`src/rtl/uart_tx_core.sv`:
```
// uart_tx_core: UART transmitter with its own baud-tick generator.
// Sends one DBIT-wide word per frame, framed as: start bit, data bits LSB first,
// an optional parity bit, then the stop period.
// Ports:
//   i_clk          system clock
//   i_reset        synchronous active-high reset
//   i_tx_start     request to send i_tx_data; accepted when o_tx_ready is high
//   i_tx_data      word to transmit; latched when it is accepted
//   o_tx_ready     high while idle and able to accept a word
//   o_tx_done_tick one-cycle pulse on the first idle cycle after a frame
//   o_busy         high while a frame is in progress (~o_tx_ready)
//   o_tx           serial line; idle high; driven from a flop
module uart_tx_core #(
  parameter int DBIT     = 8,
  parameter int SB_TICK  = 16,
  parameter int DVSR     = 1,
  parameter int DVSR_BIT = 4,
  parameter int PARITY   = 0
) (
  input  logic            i_clk,
  input  logic            i_reset,
  input  logic            i_tx_start,
  input  logic [DBIT-1:0] i_tx_data,
  output logic            o_tx_ready,
  output logic            o_tx_done_tick,
  output logic            o_busy,
  output logic            o_tx
);

  localparam int TW = $clog2((SB_TICK > 16) ? SB_TICK : 16) + 1;
  localparam int BW = $clog2(DBIT) + 1;
  // Parity settings other than 1 and 2 select no parity.
  localparam bit HasParity = (PARITY == 1) || (PARITY == 2);

  localparam logic [DVSR_BIT-1:0] DivLast  = DVSR_BIT'(DVSR);
  localparam logic [DVSR_BIT-1:0] DivPre   = DVSR_BIT'(DVSR - 1);
  localparam logic [TW-1:0]       BitLast  = TW'(15);
  localparam logic [TW-1:0]       StopLast = TW'(SB_TICK - 1);
  localparam logic [TW-1:0]       StopPre  = TW'(SB_TICK - 2);
  localparam logic [BW-1:0]       DataLast = BW'(DBIT - 1);

  typedef enum logic [2:0] {StIdle, StStart, StData, StParity, StStop} state_e;

  state_e          state;
  logic [DVSR_BIT-1:0] div;
  logic [TW-1:0]   tick_cnt;
  logic [BW-1:0]   bit_cnt;
  logic [DBIT-1:0] shreg;
  logic [DBIT-1:0] shnext;
  logic            par;
  logic            tick;
  logic            bit_end;
  logic            stop_end;

  always_comb begin
    tick    = (state != StIdle) && (div == DivLast);
    bit_end = tick && (tick_cnt == BitLast);
    shnext  = shreg >> 1;
    // Leave STOP one clock early. The final stop tick then lands on the first
    // idle cycle. That cycle carries the done pulse and can already accept the
    // next word, so back-to-back frames have no gap.
    if (DVSR == 0) begin
      stop_end = tick && (tick_cnt == StopPre);
    end else begin
      stop_end = (div == DivPre) && (tick_cnt == StopLast);
    end
  end

  always_ff @(posedge i_clk) begin
    if (i_reset) begin
      state          <= StIdle;
      div            <= '0;
      tick_cnt       <= '0;
      bit_cnt        <= '0;
      shreg          <= '0;
      par            <= 1'b0;
      o_tx           <= 1'b1;
      o_tx_ready     <= 1'b1;
      o_tx_done_tick <= 1'b0;
    end else begin
      o_tx_done_tick <= 1'b0;
      if (state != StIdle) begin
        div <= tick ? '0 : div + 1'b1;
      end
      unique case (state)
        StIdle: begin
          if (i_tx_start) begin
            state      <= StStart;
            shreg      <= i_tx_data;
            par        <= (PARITY == 2) ? ~^i_tx_data : ^i_tx_data;
            div        <= '0;
            tick_cnt   <= '0;
            bit_cnt    <= '0;
            o_tx       <= 1'b0;
            o_tx_ready <= 1'b0;
          end
        end
        StStart: begin
          if (bit_end) begin
            state    <= StData;
            tick_cnt <= '0;
            o_tx     <= shreg[0];
          end else if (tick) begin
            tick_cnt <= tick_cnt + 1'b1;
          end
        end
        StData: begin
          if (bit_end) begin
            tick_cnt <= '0;
            if (bit_cnt == DataLast) begin
              if (HasParity) begin
                state <= StParity;
                o_tx  <= par;
              end else begin
                state <= StStop;
                o_tx  <= 1'b1;
              end
            end else begin
              shreg   <= shnext;
              bit_cnt <= bit_cnt + 1'b1;
              o_tx    <= shnext[0];
            end
          end else if (tick) begin
            tick_cnt <= tick_cnt + 1'b1;
          end
        end
        StParity: begin
          if (bit_end) begin
            state    <= StStop;
            tick_cnt <= '0;
            o_tx     <= 1'b1;
          end else if (tick) begin
            tick_cnt <= tick_cnt + 1'b1;
          end
        end
        StStop: begin
          if (stop_end) begin
            state          <= StIdle;
            div            <= '0;
            tick_cnt       <= '0;
            o_tx_done_tick <= 1'b1;
            o_tx_ready     <= 1'b1;
          end else if (tick) begin
            tick_cnt <= tick_cnt + 1'b1;
          end
        end
        default: begin
          state <= StIdle;
        end
      endcase
    end
  end

  assign o_busy = ~o_tx_ready;

endmodule

```
`config.mk`:
```
export PLATFORM = ihp-sg13g2
export DESIGN_NAME = uart_tx_core
export DESIGN_NICKNAME = d
export VERILOG_FILES = /design/src/rtl/uart_tx_core.sv
export SDC_FILE = /design/constraint.sdc
export NUM_CORES = 1
export LEC_CHECK = 0
export BUFFER_PORTS_ARGS = -buffer_cell sg13g2_buf_4
export CAP_MARGIN = 25
export CORE_MARGIN = 20
export CORE_UTILIZATION = 40
export DETAILED_ROUTE_END_ITERATION = 12
export PLACE_DENSITY_LB_ADDON = 0.3
export SLEW_MARGIN = 40
export SYNTH_ARGS = -nofsm -noshare
export SYNTH_HDL_FRONTEND = slang
export SYNTH_SLANG_ARGS = --single-unit
```
`constraint.sdc`:
```
create_clock -name i_clk -period 3.4 [get_ports i_clk]
set_input_delay 0.34 -clock i_clk [delete_from_list [all_inputs] [get_ports i_clk]]
set_output_delay 0.34 -clock i_clk [all_outputs]
set_load 0.005 [all_outputs]
```
; ---- After elaboration in Yosys (flattened, before gate mapping)
; Index checks and enable logic that the tools add are counted.
[word_totals]
ff_bits = 27
rom_bits = 0
elab_cells = 78
memories = 0
input_bits = 11
mem_bits_rw = 0
latchBits = 0
out_inout_bits = 4
[classes]
n_div = 0
order_cmp = 0
multipliers = 0
bitwise = 2
reduce_logical = 17
n_mux = 34
n_addsub = 3
n_shift = 0
n_eq_ne = 14
[ops]
columns = operator, count
row1 = 4-bit 2-to-1 mux, 7
row2 = 8-bit 2-to-1 mux, 3
row3 = 5-bit 2-to-1 mux, 4
row4 = 3-bit 2-to-1 mux, 6
row5 = 4-bit one-hot mux with 2 select lines, 2
row6 = 8-bit one-hot mux with 2 select lines, 1
row7 = 3-bit one-hot mux with 5 select lines, 1
row8 = 5-bit one-hot mux with 3 select lines, 1
row9 = 2-bit inequality test (second input constant), 7
row10 = 4-bit by 1-bit adder with 4-bit output (second input constant), 2
row11 = 1-bit 2-to-1 mux, 7
row12 = 3-bit by 2-bit == test with 1-bit output (second input constant), 2
row13 = 6-bit AND reduction, 1
row14 = 3-bit nonzero test, 2
row15 = 5-bit by 1-bit adder with 5-bit output (second input constant), 1
row16 = 5-bit by 4-bit == test with 1-bit output (second input constant), 1
row17 = 5-bit AND reduction, 1
row18 = 4-bit by 1-bit == test with 1-bit output (second input constant), 1
row19 = 4-bit by 3-bit == test with 1-bit output (second input constant), 1
row20 = 4-bit logical NOT, 1
row21 = 1-bit one-hot mux with 4 select lines, 1
row22 = 4-bit AND reduction, 1
row23 = 2-bit nonzero test, 2
row24 = 4-bit nonzero test, 1
row25 = 10 further kinds, 13

; ---- Logic depth before layout (Yosys ltp)
; Gate-level depths: netlist of the first run.
[depth]
ltp_word = 6
mapped_depth = 8

; ---- Worst setup path before layout of the first run
; Ideal clock, no wire load.
[synth_timing]
kind = reg-to-reg
start = register state[0]
end = register bit_cnt[0]
setup_ns = 0.126
path_slack_ns = 2.317
path_stages_with_launch = 9
arrival_ns = 0.956
synth_period_minus_slack_ns = 1.083
cell_sequence = dfrbpq_1 buf_16 or3_1 and2_1 buf_4 a21o_1 buf_8 nand4_1 a21oi_1
[synth_via]
elab_chain_len = 5
elab_cells_between_ends = 11
classes_between = eq/ne (4) / mux (1) / reduce/logical (6)
[synth_rtl]
columns = element, line_no
row1 = "start, declared", 44  ; state_e state;
row2 = "start signal, assigned", 71  ; state <= StIdle;
row3 = "start signal, assigned", 88  ; state <= StStart;
row4 = "start signal, assigned", 100  ; state <= StData;
row5 = 3-bit nonzero test, 56  ; tick = (state != StIdle) && (div == DivLast);
row6 = 1-bit logical AND, 56
row7 = 1-bit logical AND, 57  ; bit_end = tick && (tick_cnt == BitLast);
row8 = 2-bit inequality test (no line), -
row9 = 4-bit AND reduction (no line), -
row10 = "end signal, assigned", 120  ; bit_cnt <= bit_cnt + 1'b1;
row11 = "end, declared", 47  ; logic [BW-1:0] bit_cnt;
; Several ways; a longest one is shown, not always the timed one.
; A chain may end at the register's enable or synchronous reset.

; ---- Worst setup path after layout of the first run
[layout_timing]
start = register state[1]
end = register bit_cnt[3]
; Same word-level chain as after synthesis.

==> reports/results.txt, run 1 <==
Maximum vdd ir drop -> 1.06 mV
Critical path class -> reg2reg
Setup violators final -> 0
Most frequent cells after synthesis -> dfrbpq_1 (27), nor3_1 (18), a21oi_1 (17), nor2_1 (16)
Largest cells by area after synthesis -> dfrbpq_1 (46%), mux2_1 (6.3%), nor3_1 (5.7%), a21oi_1 (5.4%), nor2_1 (4.1%)
Post-DP HPWL -> 3.40 mm
Leakage -> 0.226 uW
CTS Buf Count -> 5
Reg-to-reg startpoint -> state[1]$_SDFFE_PP0P_
Post-Synthesis Cells -> 171
Die Wd -> 125 um
Drt pass-1 iters -> 4
Resized Gates After CTS -> 0
Total Routing Usage GR -> 0.0419
Worst-Skew Late Latency -> 200 ps
IO buf count -> 14
Detailed Route WL -> 4.36 mm
Worst Hold Launch -> i_reset
Largest net degree at the start of global routing -> 9
Post-synthesis cell area -> 2860 um2
Tap cells -> 0
Final Hold Fails -> 0
Hold Path Cell Cnt -> 2
Postcts setup bufs -> 0
GP Congestion -> 0.473
Fin crit share -> 0.430
Flops & latches, synth -> 27
Vias in the first global route -> 1,272
Pwr/cell area -> 191 nW/um2
Post-synth top area share -> 0.462
Initial antenna violation count -> 0
Worst-margin pin slew -> 302 ps
Main synth FF type -> dfrbpq_1
Worst slew margin -> 0.879
Cell with the most instances after synthesis -> dfrbpq_1
R2R Setup Slk -> 1940 ps
Skew final -> 5.11 ps
Crit-path max FO -> 8
CP startpoint kind -> flop
Die H -> 125 um
Sink Count -> 27
CP Data Arrival Time -> 1550 ps
Row count -> 21
Clk root buf -> buf_4
Routed vias/inst -> 5.47
Avg Inst Size Synth -> 16.7 um2
ANT cells -> 0
FF-to-FF path depth -> 8
Crit path time final -> 1460 ps
H-Tree Level Count -> 2
Worst EP required -> 3490 ps
Setup crit end kind -> flop
CTS tree -> done
Total power -> 614 uW
Post-route ant nets -> 0
Layout Nets -> 229
Clk buf depth -> 2
Hold_buf cts -> 0
Area after DPL -> 3130 um2
Syn. warnings -> 1
Core area -> 6670 um2
GRT overflow -> 0
Status -> completed
Synth unique cells -> 34
Max-fanout violation count -> 0
DRT iter0 DRCs -> 72
Share of layout cells above drive strength 1 -> 0.124
Starting Density -> 0.429
Fin area -> 3210 um2
Die ar. -> 15,500 um2
Worst Hold Class -> in2reg
Worst R2R End -> bit_cnt[3]$_SDFFE_PP0P_
Via Count -> 1,186
Seq/Total Area, Yosys -> 0.462
Final slew viol count -> 0
Setup TNS -> 0 ps
First-pass GRT wire length -> 7.36 mm
Area Overhead vs Synth -> 12.2%
Hold path endpoint -> state[2]$_SDFFE_PP0P_
Max_cap viols -> 0
Residual DRC count -> 0
Maximum clock frequency -> 684 MHz
Synth area leader -> dfrbpq_1
Routed wire length per instance -> 20.1 um
Worst-path clk slew -> 50 ps
Fill count -> 416
Ports -> 15
RSZ-0062 raised after global routing -> false
power breakdown:
| group | switching [uW] | internal (uW) |
|---|---|---|
| clock | 66.7 | 55.3 |
| combinational | 25.1 | 21.2 |
| sequential | 4.74 | 441 |
worst max path at each step:
stage,start,end,slack [ps],cells after the start
after global placement,state[1]$_SDFFE_PP0P_,bit_cnt[3]$_SDFFE_PP0P_,1990,8
after detailed placement,state[1]$_SDFFE_PP0P_,shreg[3]$_SDFFE_PP0P_,1960,8
final,state[1]$_SDFFE_PP0P_,bit_cnt[3]$_SDFFE_PP0P_,1940,8
after CTS,state[1]$_SDFFE_PP0P_,shreg[3]$_SDFFE_PP0P_,1940,8
after floorplan,state[0]$_SDFFE_PP0P_,bit_cnt[0]$_SDFFE_PP0P_,2320,8
after global routing,state[1]$_SDFFE_PP0P_,shreg[3]$_SDFFE_PP0P_,1820,8
flip-flops by register name, summed over array words and instances, names as in the netlist:
register / count
bit_cnt: 4
div: 4
o_tx: 1
o_tx_done_tick: 1
o_tx_ready: 1
shreg: 8
state: 3
tick_cnt: 5
metal layers:
metal   vias up  track usage  routed length, um
Metal4        0            0                 45
Metal3        7       0.0697               1990
Metal2      502        0.102               2330
Metal5        -            0                  0
Metal1      677            -                  -
critical path, stage by stage, from the launching register on:
cell and delay, ps:
dfrbpq_1 230, buf_1 150, nor2b_2 160, nand2b_2 120, buf_1 190, a21o_1 180
buf_1 140, nand3_1 60, and3_1 110
layout make-up:
type / count / area [um2] / area share
sequential: 27 / 1320 / 0.412
multi-input combinational: 124 / 1290 / 0.401
timing repair buffer: 25 / 283 / 0.0881
tie: 27 / 196 / 0.0610
clock buffer: 5 / 72.6 / 0.0226
inverter: 8 / 43.5 / 0.0136
clock inverter: 1 / 5.44 / 0.00169
per-stage QoR:
stage	std cells	setup slack (ps)	hold WS (ps)	util
2_1_floorplan	197	2320	269	-
3_3_place_gp	211	1990	283	0.470
3_5_place_dp	211	1960	284	0.470
4_1_cts	217	1940	284	0.482
5_1_grt	217	1820	285	0.482
6_report	217	1940	289	0.482
placed cells by master, fill, tap and decap left out, types with 8 or more instances in the layout:
cell      count
dfrbpq_1     27
tiehi        27
buf_4        19
nor3_1       18
a21oi_1      17
nor2_1       16
buf_1        11
o21ai_1      10
mux2_1       10
inv_1         9
nand2_1       8
logic make-up (layout without fill, tap and decap cells):
group / count (synthesis) / count (layout) / synth area share
xor gates and xnor gates: 5 / 5 / 0.0254
other: 1 / 27 / 0.00254
muxes: 10 / 10 / 0.0634
buffers and inverters: 19 / 39 / 0.0850
DFF: 27 / 27 / 0.462
and+or+nand+nor: 79 / 79 / 0.261
AOI/OAI and AO/OA: 30 / 30 / 0.100
Power figures use the tool's default switching activity.
==> run 2: changes to the inputs <==
- clock period: 3.4 -> 1.38 ns (I/O delays scaled with it)
==> run 2 against run 1 <==
Compared with the run above:
- sequential power rose by 150%
- cell area is 1.7% higher
- power is 150% higher
- sequential cell count stayed put
- critical endpoint is now tick_cnt[0]$_SDFFE_PP0P_
- first-iteration DRC count shrank 49%
- utilization increased by 0.82 points
- register-to-register slack got worse by 1800 ps
- cell count is 3.2% higher
- global-route usage about the same
- count of clock-buffer cells in the layout stayed put
==> reports/results.txt, run 2 (synthesis results as in run 1) <==
Worst-margin pin slew -> 288 ps (-14.0 ps)
Row count -> 21 (unchanged)
Starting Density -> 0.429 (unchanged)
Largest registers -> shreg x8, tick_cnt x5
R2R Setup Slk -> 150 ps (-1790 ps)
Worst-path clk slew -> 50 ps (about the same)
Hold Path Cell Cnt -> 2 (unchanged)
Metal2 GRT Util -> 0.101 (-0.000301)
Maximum clock frequency -> 813 MHz (+19%)
Worst Hold Class -> in2reg
Largest net degree at the start of global routing -> 9 (unchanged)
Tap cells -> 0 (unchanged)
Setup violators final -> 0 (unchanged)
Sw power -> 236 uW (+140%)
Residual DRC count -> 0 (unchanged)
Share of the core filled with cells -> 0.490 (+0.00816)
Die ar. -> 15,500 um2 (unchanged)
Critical path class -> reg2reg
Worst Setup SP -> div[1]$_SDFF_PP0_
Metal3 usage -> 0.0683 (-0.00137)
Setup TNS -> 0 ps (unchanged)
Clk root buf -> buf_4
Max-fanout violation count -> 0 (unchanged)
Grt peak-use layer -> Metal2
Layout Nets -> 236 (+3.1%)
Post-DP HPWL -> 3.47 mm (+1.9%)
Total Routing Usage GR -> 0.0414 (-0.000455)
Detailed Route WL -> 4.43 mm (+1.6%)
Drt pass-1 iters -> 4 (unchanged)
Worst EP required -> 1460 ps (-2030 ps)
Worst R2R End -> tick_cnt[0]$_SDFFE_PP0P_
Top reg by flops -> shreg
Via Count -> 1,218 (+2.7%)
CTS tree -> done
Routed wire length per instance -> 19.8 um (-1.6%)
Initial antenna violation count -> 0 (unchanged)
Final slew viol count -> 0 (unchanged)
Gate power share -> 0.079 (+0.004)
IO buf count -> 14 (unchanged)
Post-route ant nets -> 0 (unchanged)
Maximum vdd ir drop -> 6.33 mV (+490%)
CP Data Arrival Time -> 1310 ps (-240 ps)
Setup crit end kind -> flop
Sw frac -> 0.156 (-0.00146)
GRT overflow -> 0 (unchanged)
Area Overhead vs Synth -> 14.1%
Cell chain of the critical path -> nor4_1 -> nor2b_2 -> buf_1 -> nand2_1 -> o21ai_1 -> buf_2 -> nor2_1
Status -> completed
Worst Hold Launch -> i_reset
Resized Gates After CTS -> 0 (unchanged)
Skew final -> 6.90 ps (+1.79 ps)
Max_cap viols -> 0 (unchanged)
Most frequent cells in the layout -> dfrbpq_1 (27), tiehi (27), buf_4 (19)
Final Hold Fails -> 0 (unchanged)
Sink Count -> 27 (unchanged)
GP Congestion -> 0.474 (+0.21%)
Reg-to-reg startpoint -> div[1]$_SDFF_PP0_
Clk buf depth -> 2 (unchanged)
Worst slew margin -> 0.885 (+0.00559)
CP startpoint kind -> flop
Slowest stage cell, crit path -> dfrbpq_1
Worst-Skew Late Latency -> 200 ps (about the same)
Ports -> 15 (unchanged)
Die H -> 125 um (unchanged)
Routed vias/inst -> 5.44 (-0.51%)
RSZ-0062 raised after global routing -> false
FF-to-FF path depth -> 7 (-1)
Part of the power in registers -> 0.725 (about the same)
Metal4 Usage GRT -> 0 (unchanged)
First-pass GRT wire length -> 7.45 mm (+1.3%)
Max incr delay on CP -> 230 ps (about the same)
P_int -> 1280 uW (+150%)
Max FFs per register -> 8 (unchanged)
Crit-path max FO -> 8 (unchanged)
H-Tree Level Count -> 2 (unchanged)
DRT iter0 DRCs -> 37 (-49%)
CTS Buf Count -> 5 (unchanged)
Clk pwr share -> 0.197 (-0.002)
Vias in the first global route -> 1,293 (+1.7%)
Leakage -> 0.221 uW (-2.2%)
ANT cells -> 0 (unchanged)
Fin crit share -> 0.891 (+0.461)
Pwr/cell area -> 464 nW/um2 (+140%)
Core area -> 6670 um2 (unchanged)
Hold path endpoint -> bit_cnt[0]$_SDFFE_PP0P_
Crit path time final -> 1230 ps (-232 ps)
Share of layout cells above drive strength 1 -> 0.129 (+0.00504)
Die Wd -> 125 um (unchanged)
==> run 2: worst max path at each step <==
stage | endpoint
global route | shreg[3]$_SDFFE_PP0P_
finish | tick_cnt[0]$_SDFFE_PP0P_
floorplan | bit_cnt[0]$_SDFFE_PP0P_
global placement | div[0]$_SDFF_PP0_
detailed placement | div[0]$_SDFF_PP0_
CTS | div[0]$_SDFF_PP0_
==> run 2: power groups by stage <==
stage	combinational (uW)	sequential (uW)	clock, uW
6_report	119	1100	298
5_1_grt	135	1100	343
4_1_cts	117	1100	312
3_5_place_dp	116	1110	0
3_3_place_gp	116	1110	0
2_1_floorplan	82.0	1110	0
==> run 2: worst max-delay path: cells and delay by family (launching register included) <==
kind / cells / cell delay (ps)
DFF: 1 / 230
AOI/OAI and AO/OA: 1 / 120
and+or+nand+nor: 4 / 460
buffers and inverters: 2 / 320
==> run 2: routing by layer <==
layer	vias to the layer above	wire [um]
Metal4	0	64
Metal1	698	-
Metal3	16	1990
Metal5	-	0
Metal2	504	2380
==> run 2: area by class of cell <==
cell class | instances | area (um2)
Fill cell | 412 | 3400
Sequential cell | 27 | 1320
Multi-Input combinational cell | 124 | 1290
Timing Repair Buffer | 32 | 337
Tie cell | 27 | 196
Clock buffer | 5 | 72.6
Inverter | 8 | 43.5
Clock inverter | 1 | 5.44
==> run 2: metrics by stage <==
stage	power [uW]	area (um2)	std cells	worst slack (ps)	hold WS [ps]
final	1510	3270	224	151	95.4
after global routing	1580	3270	224	54.4	91.8
after CTS	1530	3250	222	72.5	94.4
after global placement	1230	3170	216	85.9	285
after floorplan	1190	3050	197	297	247
after detailed placement	1230	3170	216	91.7	289
==> run 2: what timing repair did <==
action | in CTS | in global routing
setup buffers | 0 | 2
hold buffers | 0 | 0
setup endpoints to repair | 0 | 5
==> run 3: changes to the inputs <==
- CAP_MARGIN: 25 -> 20
- CELL_PAD_IN_SITES_DETAIL_PLACEMENT: default -> 2
- CELL_PAD_IN_SITES_GLOBAL_PLACEMENT: default -> 2
==> run 3 against run 2 <==
Compared with the run above:
- maximum frequency shrank 2.5%
- global-route usage is 1.4 points higher
- clock skew grew 1.4 ps
- worst setup slack got worse by 32 ps
- combinational power is 8% higher
- wire length is 37% higher
- die area unchanged
- register-to-register slack worse by 30 ps
- highest routed layer unchanged
- clock power up 2%
==> reports/results.txt, run 3 (synthesis results as in run 1) <==
Sink Count -> 27 (unchanged)
Vias in the first global route -> 1,467 (+13%)
Leakage -> 0.214 uW (-3.1%)
Detailed Route WL -> 6.07 mm (+37%)
Crit path time final -> 1260 ps (+31.9 ps)
Die H -> 125 um (unchanged)
Clk buf depth -> 2 (unchanged)
Worst-margin pin slew -> 287 ps (-1.43 ps)
H-Tree Level Count -> 2 (unchanged)
Critical path class -> reg2reg
Top cell family by delay on the critical path -> simple AND/OR/NAND/NOR gates
Final Hold Fails -> 0 (unchanged)
Worst Hold Class -> in2reg
Cell chain of the critical path -> nor4_1 -> nor2b_2 -> buf_1 -> nand2_1 -> o21ai_1 -> buf_2 -> nor3_1
Tap cells -> 0 (unchanged)
CTS Buf Count -> 5 (unchanged)
CP startpoint kind -> flop
CTS tree -> done
Slowest stage cell, crit path -> dfrbpq_1
Wl on Metal2 -> 3.60 mm (+51%)
Total Routing Usage GR -> 0.0550 (+0.0135)
Setup crit end kind -> flop
Most frequent cells in the layout -> dfrbpq_1 (27), tiehi (27), buf_4 (20)
Initial antenna violation count -> 0 (unchanged)
Via Count -> 1,329 (+9.1%)
Worst slew margin -> 0.886 (about the same)
RSZ-0062 raised after global routing -> false
Fill count -> 459 (+11%)
Largest net degree at the start of global routing -> 9 (unchanged)
Ports -> 15 (unchanged)
Setup TNS -> 0 ps (unchanged)
Max FFs per register -> 8 (unchanged)
Area after DPL -> 3170 um2 (unchanged)
Critical path buffers and inverters -> 2 (unchanged)
Share of the core filled with cells -> 0.496 (+0.00599)
Fin area -> 3310 um2 (+1.2%)
Hold_ws -> 122 ps (+26.2 ps)
Crit-path max FO -> 8 (unchanged)
GP Congestion -> 0.487 (+2.7%)
Die Wd -> 125 um (unchanged)
Drt pass-1 iters -> 4 (unchanged)
Die ar. -> 15,500 um2 (unchanged)
Starting Density -> 0.429 (unchanged)
ANT cells -> 0 (unchanged)
Worst-Skew Late Latency -> 200 ps (about the same)
Top reg by flops -> shreg
DRT iter0 DRCs -> 64 (+73%)
Wire length on Metal3 -> 2.45 mm (+24%)
Maximum vdd ir drop -> 2.77 mV (-56%)
Final slew viol count -> 0 (unchanged)
Max-fanout violation count -> 0 (unchanged)
GRT overflow -> 0 (unchanged)
Routed vias/inst -> 5.83 (+7.2%)
Row count -> 21 (unchanged)
Share of layout cells above drive strength 1 -> 0.140 (+0.0109)
Core area -> 6670 um2 (unchanged)
Routed Metal4 length -> 13 um (-80%)
Skew final -> 8.29 ps (+1.39 ps)
Post-route ant nets -> 0 (unchanged)
IO buf count -> 14 (unchanged)
Post-DP HPWL -> 4.67 mm (+35%)
Status -> completed
Max incr delay on CP -> 240 ps (about the same)
CP Data Arrival Time -> 1340 ps (+30 ps)
Clk root buf -> buf_4
Setup violators final -> 0 (unchanged)
Maximum clock frequency -> 793 MHz (-2.5%)
First-pass GRT wire length -> 9.60 mm (+29%)
Routed wire length per instance -> 26.6 um (+35%)
Fin crit share -> 0.914 (+0.0231)
Worst-path clk slew -> 50 ps (about the same)
Max_cap viols -> 0 (unchanged)
Area Overhead vs Synth -> 15.5%
Worst EP required -> 1460 ps (about the same)
Layout Nets -> 240 (+1.7%)
Pwr/cell area -> 464 nW/um2 (about the same)
Largest registers -> shreg x8, tick_cnt x5
Residual DRC count -> 0 (unchanged)
[run 3: cell count changes in the layout (fill, tap and decap cells not counted), sizes merged]
cell | previous run | this run
buf | 37 | 41
[run 3: routing by layer]
metal   GRT usage  share of wire
Metal2      0.150           0.59
Metal3     0.0790           0.40
Metal4          0         0.0021
Metal5          0              0
[run 3: repair_timing]
action	4_1_cts	5_1_grt
endpoints found under the setup margin	0	11
setup buffers	0	6
resized for setup	0	2
hold buffers	0	0
[run 3: worst min-delay path: cells and delay by family]
kind / cells / cell delay, ps
compound gates: 1 / 50
buf+inv: 1 / 60
simple gates: 1 / 40
[run 3: stage by stage]
step	cells	total power (uW)	worst slack [ps]
CTS	222	1540	48.5
finish	228	1530	119
global route	228	1590	3.80
floorplan	197	1190	297
detailed placement	216	1240	65.8
global placement	216	1230	126
[run 3: where the power goes]
group	total [uW]	internal, uW	switching [uW]
logic	129	57.8	71.0
registers	1100	1090	14.0
clock network	304	136	168
[run 3: path summary, 6_finish.rpt]
path,from,endpoint,slack (ps),cells after the start
setup reg to reg,div[1]$_SDFF_PP0_,div[0]$_SDFF_PP0_,120,7
hold / removal,i_tx_data[7],shreg[7]$_SDFFE_PP0P_,120,3
hold reg to reg,bit_cnt[3]$_SDFFE_PP0P_,bit_cnt[3]$_SDFFE_PP0P_,300,1
setup / recovery,div[1]$_SDFF_PP0_,div[0]$_SDFF_PP0_,120,7
[run 3: layout make-up]
| type | count | area (um2) | area share |
|---|---|---|---|
| flip-flops and latches | 27 | 1320 | 0.400 |
| multi-input cells | 124 | 1290 | 0.390 |
| repair buffers | 36 | 376 | 0.114 |
| tie cells | 27 | 196 | 0.0593 |
| clock buffers | 5 | 72.6 | 0.0220 |
| inverters | 8 | 43.5 | 0.0132 |
| clock inverters | 1 | 5.44 | 0.00165 |
